<file path="src/rtl/id_ex_stage.sv">
// id_ex_stage: ID/EX pipeline register for the five-stage MIPS core.
// Captures decoded control, operands and instruction fields each cycle,
// resolves the destination register (rt/rd/$31) and inserts a bubble on
// flush. With ID_EX_HAZARD_DETECT_EN defined it also detects load-use
// hazards, raises stall and keeps a saturating stall-cycle counter;
// otherwise stall and stall_count are tied to zero.
module id_ex_stage #(
    parameter int DATA_W = 32,
    parameter int CNT_W  = 16
) (
    input  logic              clk,
    input  logic              reset,
    input  logic              id_reg_write,
    input  logic              id_mem_to_reg,
    input  logic              id_mem_read,
    input  logic              id_mem_write,
    input  logic              id_branch,
    input  logic              id_reg_dst,
    input  logic              id_alu_src,
    input  logic              id_j_jump,
    input  logic [3:0]        id_alu_op,
    input  logic [1:0]        id_jump,
    input  logic [4:0]        id_rs,
    input  logic [4:0]        id_rt,
    input  logic [4:0]        id_rd,
    input  logic [4:0]        id_shamt,
    input  logic [DATA_W-1:0] id_rdata1,
    input  logic [DATA_W-1:0] id_rdata2,
    input  logic [DATA_W-1:0] id_imm,
    input  logic [DATA_W-1:0] id_pc_plus4,
    input  logic              flush,
    output logic              ex_reg_write,
    output logic              ex_mem_to_reg,
    output logic              ex_mem_read,
    output logic              ex_mem_write,
    output logic              ex_branch,
    output logic              ex_reg_dst,
    output logic              ex_alu_src,
    output logic              ex_j_jump,
    output logic [3:0]        ex_alu_op,
    output logic [1:0]        ex_jump,
    output logic [4:0]        ex_rs,
    output logic [4:0]        ex_rt,
    output logic [4:0]        ex_rd,
    output logic [4:0]        ex_shamt,
    output logic [DATA_W-1:0] ex_rdata1,
    output logic [DATA_W-1:0] ex_rdata2,
    output logic [DATA_W-1:0] ex_imm,
    output logic [DATA_W-1:0] ex_pc_plus4,
    output logic [4:0]        ex_write_reg,
    output logic              ex_valid,
    output logic              stall,
    output logic [CNT_W-1:0]  stall_count
);

    logic [4:0] dest_reg;

    // Destination: jal links to $31, RegDst=1 selects rt, otherwise rd
    always_comb begin
        dest_reg = id_rd;
        if (id_jump == 2'b11)
            dest_reg = 5'd31;
        else if (id_reg_dst)
            dest_reg = id_rt;
    end

`ifdef ID_EX_HAZARD_DETECT_EN
    logic uses_rt;
    logic hazard;

    // Load in EX whose result is needed by the instruction in ID; $0 never hazards
    always_comb begin
        uses_rt = !id_alu_src || id_mem_write;
        hazard  = ex_valid && ex_mem_read && (ex_write_reg != 5'd0) &&
                  ((ex_write_reg == id_rs) || ((ex_write_reg == id_rt) && uses_rt));
    end

    assign stall = hazard && !flush;

    // Saturating count of load-use stall cycles, cleared only by reset
    always_ff @(posedge clk) begin
        if (reset)
            stall_count <= '0;
        else if (stall && (stall_count != '1))
            stall_count <= stall_count + 1'b1;
    end
`else
    assign stall       = 1'b0;
    assign stall_count = '0;
`endif

    // Pipeline register: reset and bubble share the all-zero state, so
    // reset, flush and stall collapse into one branch ahead of capture
    always_ff @(posedge clk) begin
        if (reset || flush || stall) begin
            ex_reg_write  <= 1'b0;
            ex_mem_to_reg <= 1'b0;
            ex_mem_read   <= 1'b0;
            ex_mem_write  <= 1'b0;
            ex_branch     <= 1'b0;
            ex_reg_dst    <= 1'b0;
            ex_alu_src    <= 1'b0;
            ex_j_jump     <= 1'b0;
            ex_alu_op     <= '0;
            ex_jump       <= '0;
            ex_rs         <= '0;
            ex_rt         <= '0;
            ex_rd         <= '0;
            ex_shamt      <= '0;
            ex_rdata1     <= '0;
            ex_rdata2     <= '0;
            ex_imm        <= '0;
            ex_pc_plus4   <= '0;
            ex_write_reg  <= '0;
            ex_valid      <= 1'b0;
        end else begin
            ex_reg_write  <= id_reg_write;
            ex_mem_to_reg <= id_mem_to_reg;
            ex_mem_read   <= id_mem_read;
            ex_mem_write  <= id_mem_write;
            ex_branch     <= id_branch;
            ex_reg_dst    <= id_reg_dst;
            ex_alu_src    <= id_alu_src;
            ex_j_jump     <= id_j_jump;
            ex_alu_op     <= id_alu_op;
            ex_jump       <= id_jump;
            ex_rs         <= id_rs;
            ex_rt         <= id_rt;
            ex_rd         <= id_rd;
            ex_shamt      <= id_shamt;
            ex_rdata1     <= id_rdata1;
            ex_rdata2     <= id_rdata2;
            ex_imm        <= id_imm;
            ex_pc_plus4   <= id_pc_plus4;
            ex_write_reg  <= dest_reg;
            ex_valid      <= 1'b1;
        end
    end

endmodule

</file>
<file path="config.mk">
export PLATFORM = asap7
export DESIGN_NAME = id_ex_stage
export DESIGN_NICKNAME = d
export VERILOG_FILES = /design/src/rtl/id_ex_stage.sv
export SDC_FILE = /design/constraint.sdc
export NUM_CORES = 1
export LEC_CHECK = 0
export ABC_AREA = 1
export BUFFER_PORTS_ARGS = -buffer_cell BUFx2_ASAP7_75t_R
export CAP_MARGIN = 20
export CORE_AREA = 2 2 16.1 16.3
export CORNER = TC
export CTS_CLUSTER_SIZE = 28
export DETAILED_ROUTE_END_ITERATION = 10
export DIE_AREA = 0 0 18.1 18.3
export GPL_ROUTABILITY_DRIVEN = 0
export PLACE_DENSITY = 0.7
export SLEW_MARGIN = 20
export SYNTH_ARGS = -nofsm -noshare
export SYNTH_HDL_FRONTEND = slang
export SYNTH_SLANG_ARGS = --single-unit
</file>
<file path="constraint.sdc">
# times in ps, capacitances in fF
create_clock -name clk -period 110 [get_ports clk]
set_input_delay 5.5 -clock clk [delete_from_list [all_inputs] [get_ports clk]]
set_output_delay 5.5 -clock clk [all_outputs]
set_load 1 [all_outputs]
</file>
=== After elaboration in Yosys (flattened, before gate mapping) ===
Index checks and enable logic that the tools add are counted.

* Eq/ne operators: 1
* Reductions and logical operators: 1
* Mux-type cells: 3

{| class="wikitable"
|+ Operator list
! kind !! count
|-
| 5-bit two-way mux || 2
|-
| 2-bit equality test (second input constant) || 1
|-
| 1-bit logical OR || 1
|-
| 1-bit two-way mux || 1
|}

* Bits in registers: 168
* Output and inout bits: 185

=== Logic depth before layout (Yosys ltp) ===
Gate-level depths: netlist (run 1).

* Depth after elaboration: 2
* Mapped depth: 4

=== Worst setup path before layout (run 1) ===
Ideal clock, no wire load.

* Path type: input-to-reg
* From: input reset
* To: register ex_rd[0]
* Data arrival time: 83.7 ps
* Library setup time: 16.7 ps
* Stages on the path: 4
* Path buffers: 2
* Data required time: 93.3 ps
* Slack: 9.6 ps
* Path through: NOR2x2 -> BUFx6f -> BUFx6f -> AND2x2

* Word-level cells in the longest chain between the ends: 1

{| class="wikitable"
|+ RTL lines
! item !! line !! text
|-
| from (decl) || 12 || <nowiki>input logic reset,</nowiki>
|-
| 1-bit logical OR || 95 || <nowiki>if (reset || flush || stall) begin</nowiki>
|-
| to (signal assigned) || 129 || <nowiki>ex_rd <= id_rd;</nowiki>
|-
| to (decl) || 44 || <nowiki>output logic [4:0] ex_rd,</nowiki>
|}

No other way between the ends.
A chain may end at the register's enable or synchronous reset.

=== Worst setup path in the final report (run 1) ===
* From: register ex_pc_plus4[8]
* To: output ex_pc_plus4[8]

{| class="wikitable"
|+ RTL lines
! item !! line !! text
|-
| from (decl) || 49 || <nowiki>output logic [DATA_W-1:0] ex_pc_plus4,</nowiki>
|-
| from (signal assigned) || 134 || <nowiki>ex_pc_plus4 <= id_pc_plus4;</nowiki>
|}

No word-level cell between the ends.

==> results of run 1 <==
==> area by class of cell <==
type,instances,area [um2]
Timing Repair Buffer,800,61.9
Tap cell,104,3.03
Clock buffer,22,5.00
Sequential cell,168,49.0
Tie cell,17,0.744
Multi-Input combinational cell,180,17.1
Fill cell,730,51.2
Inverter,171,7.49
Clock inverter,10,1.71
==> cells in the mapped netlist <==
| library cell | instances |
|---|---|
| BUFx2 | 18 |
| NAND2x1 | 5 |
| TIELOx1 | 1 |
| BUFx6f | 16 |
| BUFx4f | 1 |
| AND2x4 | 15 |
| DFFHQNx1 | 168 |
| AOI21x1 | 5 |
| NOR2x2 | 1 |
| AOI22x1 | 4 |
| BUFx12f | 2 |
| AND2x2 | 148 |
| NOR2x1 | 2 |
| INVx2 | 1 |
| INVx1 | 170 |
| BUFx3 | 1 |
==> routing by layer <==
metal	up-vias	GRT usage	wire, um
M3	533	0.163	1420
M2	3548	0.131	819
M5	0	0.0583	244
M6	0	0	0
M4	224	0.0691	387
M7	-	0	0
M1	3065	-	-
==> logic make-up after synthesis <==
| group | share of synthesized area |
|---|---|
| AOI/OAI and AO/OA | 0.0150 |
| buffers and inverters | 0.152 |
| DFF | 0.628 |
| other | 0.000561 |
| and+or+nand+nor | 0.204 |
==> worst paths after layout <==
path | startpoint | to | slack, ps | cells past startpoint
hold / removal | id_rd[2] | ex_rd[2] | -56 | 2
setup / recovery | ex_pc_plus4[8] | ex_pc_plus4[8] | -66 | 2
==> power by group <==
part	internal, mW	switching, mW	leakage, nW
sequential	1.87	0.0216	37.7
clock	1.02	0.773	8.98
combinational	0.443	0.235	105
==> placed cells by master (no fill, tap or decap), drive strengths merged <==
cell type  instances
AOI22              4
INV              178
TIELO             17
AOI21              5
BUF              822
CKINVDC            3
DFFHQN           168
NAND2              5
AND2             163
NOR2               3
==> through the flow <==
stage,std cells,setup WS [ps],utilization,power (mW)
finish,1472,-65.9,0.740,4.37
global route,1472,-73.5,0.740,4.46
global placement,987,-32.6,0.526,2.34
CTS,1226,-63.3,0.649,4.21
floorplan,574,9.61,-,2.15
detailed placement,987,-34.0,0.526,2.34
==> timing repair <==
action                                 CTS  global route
hold buffers                           207           246
setup endpoints to repair              168           168
setup buffers                            0             0
endpoints found under the hold margin  168           168
gates resized for setup                168             0
==> impl_metrics.py, run 1 <==
metrics = {
    "logic_synthesis": {
        "yosysSeqAreaShare": 0.628,
        "ys_ff_latch": 168,
        "synth_top_area_frac": 0.628,
        "ys_types": 16,
        "yosys.area.top_type": "DFFHQNx1",
        "yosys-top-cells-area": "DFFHQNx1 63%, AND2x2 17%, INVx1 9.5%",
        "ys_warn_count": 1,
        "syn_inst": 558,
        "syn-cell-area_um2": 78.0,
        "avgSynthCellArea_um2": 0.140,
    },
    "detailed_routing": {
        "drc": 0,
        "via_per_inst": 5.01,
        "drtIter0Drc": 66,
        "vias": 7370,
        "routedWlPerCell_um": 1.95,
        "ant_nets": 0,
        "routed_wl_mm": 2.87,
        "firstDrtPassIters": 4,
    },
    "floorplanning": {
        "initial_utilization": 0.395,
        "die_area_um2": 331,
        "rows": 52,
        "core_um2": 197,
        "io_pins": 350,
        "die_height_um": 18.3,
        "die_x_um": 18.1,
    },
    "sta": {
        "tightest_slew_ps": 76.7,
        "rsz0062_at_grt": "true",
        "layout_setup_ws_ps": -65.9,
        "setup-tns-final_ps": -9853,
        "maxSlewViolCount": 0,
        "holdWs_ps": -55.8,
        "final.min_clock_period_ps": 176,
        "max_slew_margin": 0.760,
        "setup_viol": 168,
        "fin_crit_sh": 1.60,
        "hold_viol": 168,
        "fmax_mhz": 5690,
    },
    "setup_path": {
        "path_max_fanout": 1,
        "critical_path_class": "reg2out",
        "crit_path_max_incr_delay_ps": 54,
        "cp.arrival_ps": 170,
        "cp_data_required_time_ps": 105,
        "crit_family": "flip-flops",
        "end_kind": "output pin",
        "crit_buf_inv": 2,
        "slowest_stage": "DFFHQNx1",
        "path_cells": "INVx1 -> BUFx3",
        "cp-start-kind": "flop",
    },
    "layout": {
        "final_layout_size_suffix_gt1_frac": 0.729,
        "n_antenna_cell": 0,
        "finalNetCount": 1520,
        "area_growth_pct": 87.2,
        "final_area_um2": 146,
    },
    "clocking": {
        "cts_tree": "done",
        "clock-sinks": 168,
        "root_buffer": "BUFx4",
        "cts.clk_slew.worst_paths_ps": 19,
        "cts_buffers": 17,
        "htreeDepth": 4,
        "clockBufferDepth": 2,
    },
    "worst_hold_path": {
        "min-delay-path-class": "in2reg",
    },
    "grt": {
        "grt_pass1_wl_mm": 3.47,
        "grt_max_degree": 60,
        "groute.usage.overall": 0.0848,
        "overflow": 0,
        "grt_pass1_vias": 6424,
    },
    "placed_design": {
        "portBuffers": 332,
        "place_hpwl_mm": 1.76,
        "dpl_cell_area_um2": 104,
    },
    "status": {
        "violations": "negative hold slack, negative setup slack",
        "outcome": "finished, violations left",
    },
    "flow_run": {
        "maxCapViolCount": 0,
    },
    "power_and_ir_drop": {
        "pwr_density_cell_mw_per_mm2": 29900,
        "power.leakage_nw": 152,
        "peakVddDrop_v": 0.0157,
    },
}
Note: power is estimated with default switching activity, not from simulation.
==> run 2: changes to the inputs <==
GPL_TIMING_DRIVEN = 0   (was unset)
==> impl_metrics.py, run 2 (synthesis gave the netlist of run 1 again) <==
metrics = {
    "status": {
        "outcome": "finished, violations left",
        "violations": "negative hold slack, negative setup slack",
    },
    "floorplanning": {
        "die_x_um": 18.1,
        "die_height_um": 18.3,
        "core_um2": 197,
        "die_area_um2": 331,
        "io_pins": 350,
        "rows": 52,
        "initial_utilization": 0.395,
    },
    "setup_path": {
        "critical_path_class": "reg2out",
        "cp_data_required_time_ps": 105,
        "slowest_stage": "DFFHQNx1",
        "cp-start-kind": "flop",
        "path_max_fanout": 1,
        "crit_path_max_incr_delay_ps": 56,
        "end_kind": "output pin",
        "path_cells": "INVx1 -> BUFx3",
        "cp.arrival_ps": 177,
    },
    "layout": {
        "fin_cells": 1501,
        "n_antenna_cell": 0,
        "final_area_um2": 148,
        "final_layout_size_suffix_gt1_frac": 0.734,
        "final_cell_mix": "641 x BUFx2, 170 x INVx1, 169 x BUFx3",
        "area_growth_pct": 90.2,
        "fill_cells": 716,
        "finalNetCount": 1549,
        "layout_commonest_cell": "BUFx2",
    },
    "sta": {
        "fin_crit_sh": 1.66,
        "tightest_slew_ps": 59.8,
        "final.min_clock_period_ps": 183,
        "fmax_mhz": 5460,
        "holdWs_ps": -55.8,
        "setup_viol": 168,
        "rsz0062_at_grt": "true",
        "max_slew_margin": 0.813,
        "layout_setup_ws_ps": -73.0,
        "hold_viol": 168,
        "maxSlewViolCount": 0,
        "setup-tns-final_ps": -9963,
    },
    "detailed_routing": {
        "routed_wl_mm": 2.96,
        "vias": 7589,
        "drtIter0Drc": 111,
        "drc": 0,
        "via_per_inst": 5.06,
        "routedWlPerCell_um": 1.97,
        "ant_nets": 0,
        "firstDrtPassIters": 4,
    },
    "clocking": {
        "root_buffer": "BUFx4",
        "cts_buffers": 17,
        "clockBufferDepth": 2,
        "clock-sinks": 168,
        "cts.clk_slew.worst_paths_ps": 17,
        "cts_tree": "done",
        "htreeDepth": 4,
    },
    "power_and_ir_drop": {
        "peakVddDrop_v": 0.0185,
        "power.leakage_nw": 156,
        "pwr_density_cell_mw_per_mm2": 29600,
    },
    "placed_design": {
        "place_hpwl_mm": 1.78,
        "dp.cells": 1007,
        "portBuffers": 329,
        "dp_worst_setup_slack_ps": -25.1,
        "dpl_cell_area_um2": 106,
    },
    "grt": {
        "grt_pass1_wl_mm": 3.50,
        "grt_pass1_vias": 6376,
        "overflow": 0,
        "groute.usage.overall": 0.0860,
        "grt_max_degree": 17,
    },
    "worst_hold_path": {
        "min-delay-path-class": "in2reg",
    },
    "flow_run": {
        "maxCapViolCount": 0,
    },
}
run 2: area by class of cell:
type                    instances  area (um2)  area share
repair buffers                791        60.1       0.405
flip-flops and latches        168        49.0       0.330
multi-input cells             180        17.1       0.115
inverters                     171        7.49      0.0505
clock buffers                  23        5.03      0.0339
plain buffers                  38        4.37      0.0295
well taps                     104        3.03      0.0205
clock inverters                 9        1.46     0.00983
tie cells                      17       0.744     0.00501
run 2: repair_timing:
item,in CTS,in global routing
hold buffers,210,252
endpoints found under the setup margin,168,168
gates resized for setup,168,0
hold endpoints to repair,168,168
setup buffers,0,0
pin swaps,0,0
run 2: path summary, 6_finish.rpt:
| kind | end | start | depth (start not counted) | slack, ps |
|---|---|---|---|---|
| setup / recovery | ex_rdata1[20] | ex_rdata1[20] | 2 | -73 |
| hold / removal | ex_rd[1] | id_rd[1] | 2 | -56 |
run 2: report_power, final:
part / internal (mW) / switching [mW] / total [mW]
combinational: 0.461 / 0.243 / 0.704
sequential: 1.88 / 0.0221 / 1.90
clock: 1.01 / 0.769 / 1.78
run 2: critical path, delay by kind of cell, from the launching register on:
kind | cells | cell delay (ps)
buffers and inverters | 2 | 38
flip-flops | 1 | 56
run 2: metal layers:
metal / GRT usage / wire [um] / vias to the layer above
M1: - / - / 3123
M2: 0.136 / 840 / 3704
M3: 0.157 / 1490 / 553
M4: 0.0732 / 400 / 209
M5: 0.0633 / 224 / 0
M6: 0 / 0 / 0
M7: 0 / 0 / -
run 2: stage by stage:
step / hold slack (ps) / utilization / total power [mW]
floorplan: 11.0 / - / 2.15
global placement: 29.2 / 0.536 / 2.36
detailed placement: 29.4 / 0.536 / 2.36
CTS: -61.6 / 0.659 / 4.23
global route: -61.2 / 0.752 / 4.47
finish: -55.8 / 0.752 / 4.38
==> run 3: changes to the inputs <==
MAX_ROUTING_LAYER = M5   (was unset)
==> impl_metrics.py, run 3 (synthesis gave the netlist of run 1 again) <==
metrics = {
    "layout": {
        "final_layout_size_suffix_gt1_frac": 0.734,
        "area_growth_pct": 90.2,
        "fin_cells": 1501,
        "n_antenna_cell": 0,
        "final_cell_mix": "641 x BUFx2, 170 x INVx1, 169 x BUFx3",
        "finalNetCount": 1549,
        "layout_commonest_cell": "BUFx2",
    },
    "grt": {
        "overflow": 0,
        "grt_pass1_vias": 6416,
        "grt_max_degree": 17,
        "groute.usage.overall": 0.112,
        "grt_pass1_wl_mm": 3.48,
    },
    "detailed_routing": {
        "vias": 7547,
        "via_per_inst": 5.03,
        "firstDrtPassIters": 4,
        "routed_wl_mm": 2.94,
        "drtIter0Drc": 87,
        "ant_nets": 0,
        "routedWlPerCell_um": 1.96,
        "drc": 0,
    },
    "flow_run": {
        "maxCapViolCount": 0,
    },
    "floorplanning": {
        "core_um2": 197,
        "io_pins": 350,
        "initial_utilization": 0.395,
        "die_x_um": 18.1,
        "die_area_um2": 331,
        "rows": 52,
        "die_height_um": 18.3,
    },
    "sta": {
        "setup_viol": 168,
        "tightest_slew_ps": 60.0,
        "setup-tns-final_ps": -10005,
        "fmax_mhz": 5490,
        "final.min_clock_period_ps": 182,
        "holdWs_ps": -57.9,
        "rsz0062_at_grt": "true",
        "layout_setup_ws_ps": -72.1,
        "fin_crit_sh": 1.66,
        "max_slew_margin": 0.813,
        "maxSlewViolCount": 0,
        "hold_viol": 168,
    },
    "worst_hold_path": {
        "min-delay-path-class": "in2reg",
    },
    "setup_path": {
        "critical_path_class": "reg2out",
        "crit_family": "flip-flops",
        "cp.arrival_ps": 177,
        "end_kind": "output pin",
        "path_cells": "INVx1 -> BUFx3",
        "slowest_stage": "DFFHQNx1",
        "cp-start-kind": "flop",
        "crit_path_max_incr_delay_ps": 55,
        "cp_data_required_time_ps": 105,
        "path_max_fanout": 1,
        "crit_buf_inv": 2,
    },
    "clocking": {
        "clock-sinks": 168,
        "cts_tree": "done",
        "root_buffer": "BUFx4",
        "clockBufferDepth": 2,
        "htreeDepth": 4,
        "cts_buffers": 17,
        "cts.clk_slew.worst_paths_ps": 18,
    },
    "power_and_ir_drop": {
        "pwr_density_cell_mw_per_mm2": 29600,
        "peakVddDrop_v": 0.0162,
        "power.leakage_nw": 156,
    },
    "placed_design": {
        "dp.cells": 1007,
        "portBuffers": 329,
        "place_hpwl_mm": 1.78,
    },
    "status": {
        "outcome": "finished, violations left",
        "violations": "negative hold slack, negative setup slack",
    },
}
## run 3: power by group
group	switching (mW)	total [mW]	leakage [nW]	internal [mW]
Sequential	0.0220	1.90	37.7	1.87
Clock	0.775	1.79	8.95	1.01
Combinational	0.241	0.702	109	0.461
Total	1.04	4.39	156	3.35
## run 3: final cells by class
class                   count  area [um2]
repair buffers            791        60.1
flip-flops and latches    168        49.0
multi-input cells         180        17.1
tie cells                  17       0.744
plain buffers              38        4.37
clock buffers              23        5.03
inverters                 171        7.49
clock inverters             9        1.46
well taps                 104        3.03
fillers                   711        48.8
## run 3: final timing paths
check	slack [ps]	startpoint	end	cells past startpoint
setup / recovery	-72	ex_rdata1[20]	ex_rdata1[20]	2
hold / removal	-58	id_pc_plus4[9]	ex_pc_plus4[9]	2
## run 3: per-layer routing
metal	GRT usage	up-vias	wire length [um]	part of all wire
M7	-	-	0	0
M4	0.0619	207	361	0.12
M5	0.0615	0	234	0.080
M6	-	0	0	0
M2	0.145	3673	862	0.29
M3	0.159	544	1480	0.50
M1	-	3123	-	-
## run 3: what timing repair did
item,4_1_cts,5_1_grt
gates resized for setup,168,0
hold buffers,210,252
endpoints found under the hold margin,168,168
setup endpoints to repair,168,168
setup buffers,0,0
## run 3: stage by stage
stage | utilization | setup slack [ps] | power, mW | hold WS [ps] | instance area (um2)
4_1_cts | 0.659 | -64.4 | 4.23 | -61.7 | 130
5_1_grt | 0.752 | -81.1 | 4.47 | -62.7 | 148
3_3_place_gp | 0.536 | -26.1 | 2.36 | 29.2 | 106
6_report | 0.752 | -72.1 | 4.39 | -57.9 | 148
3_5_place_dp | 0.536 | -25.2 | 2.36 | 29.4 | 106
2_1_floorplan | - | 9.61 | 2.15 | 11.0 | 78.7
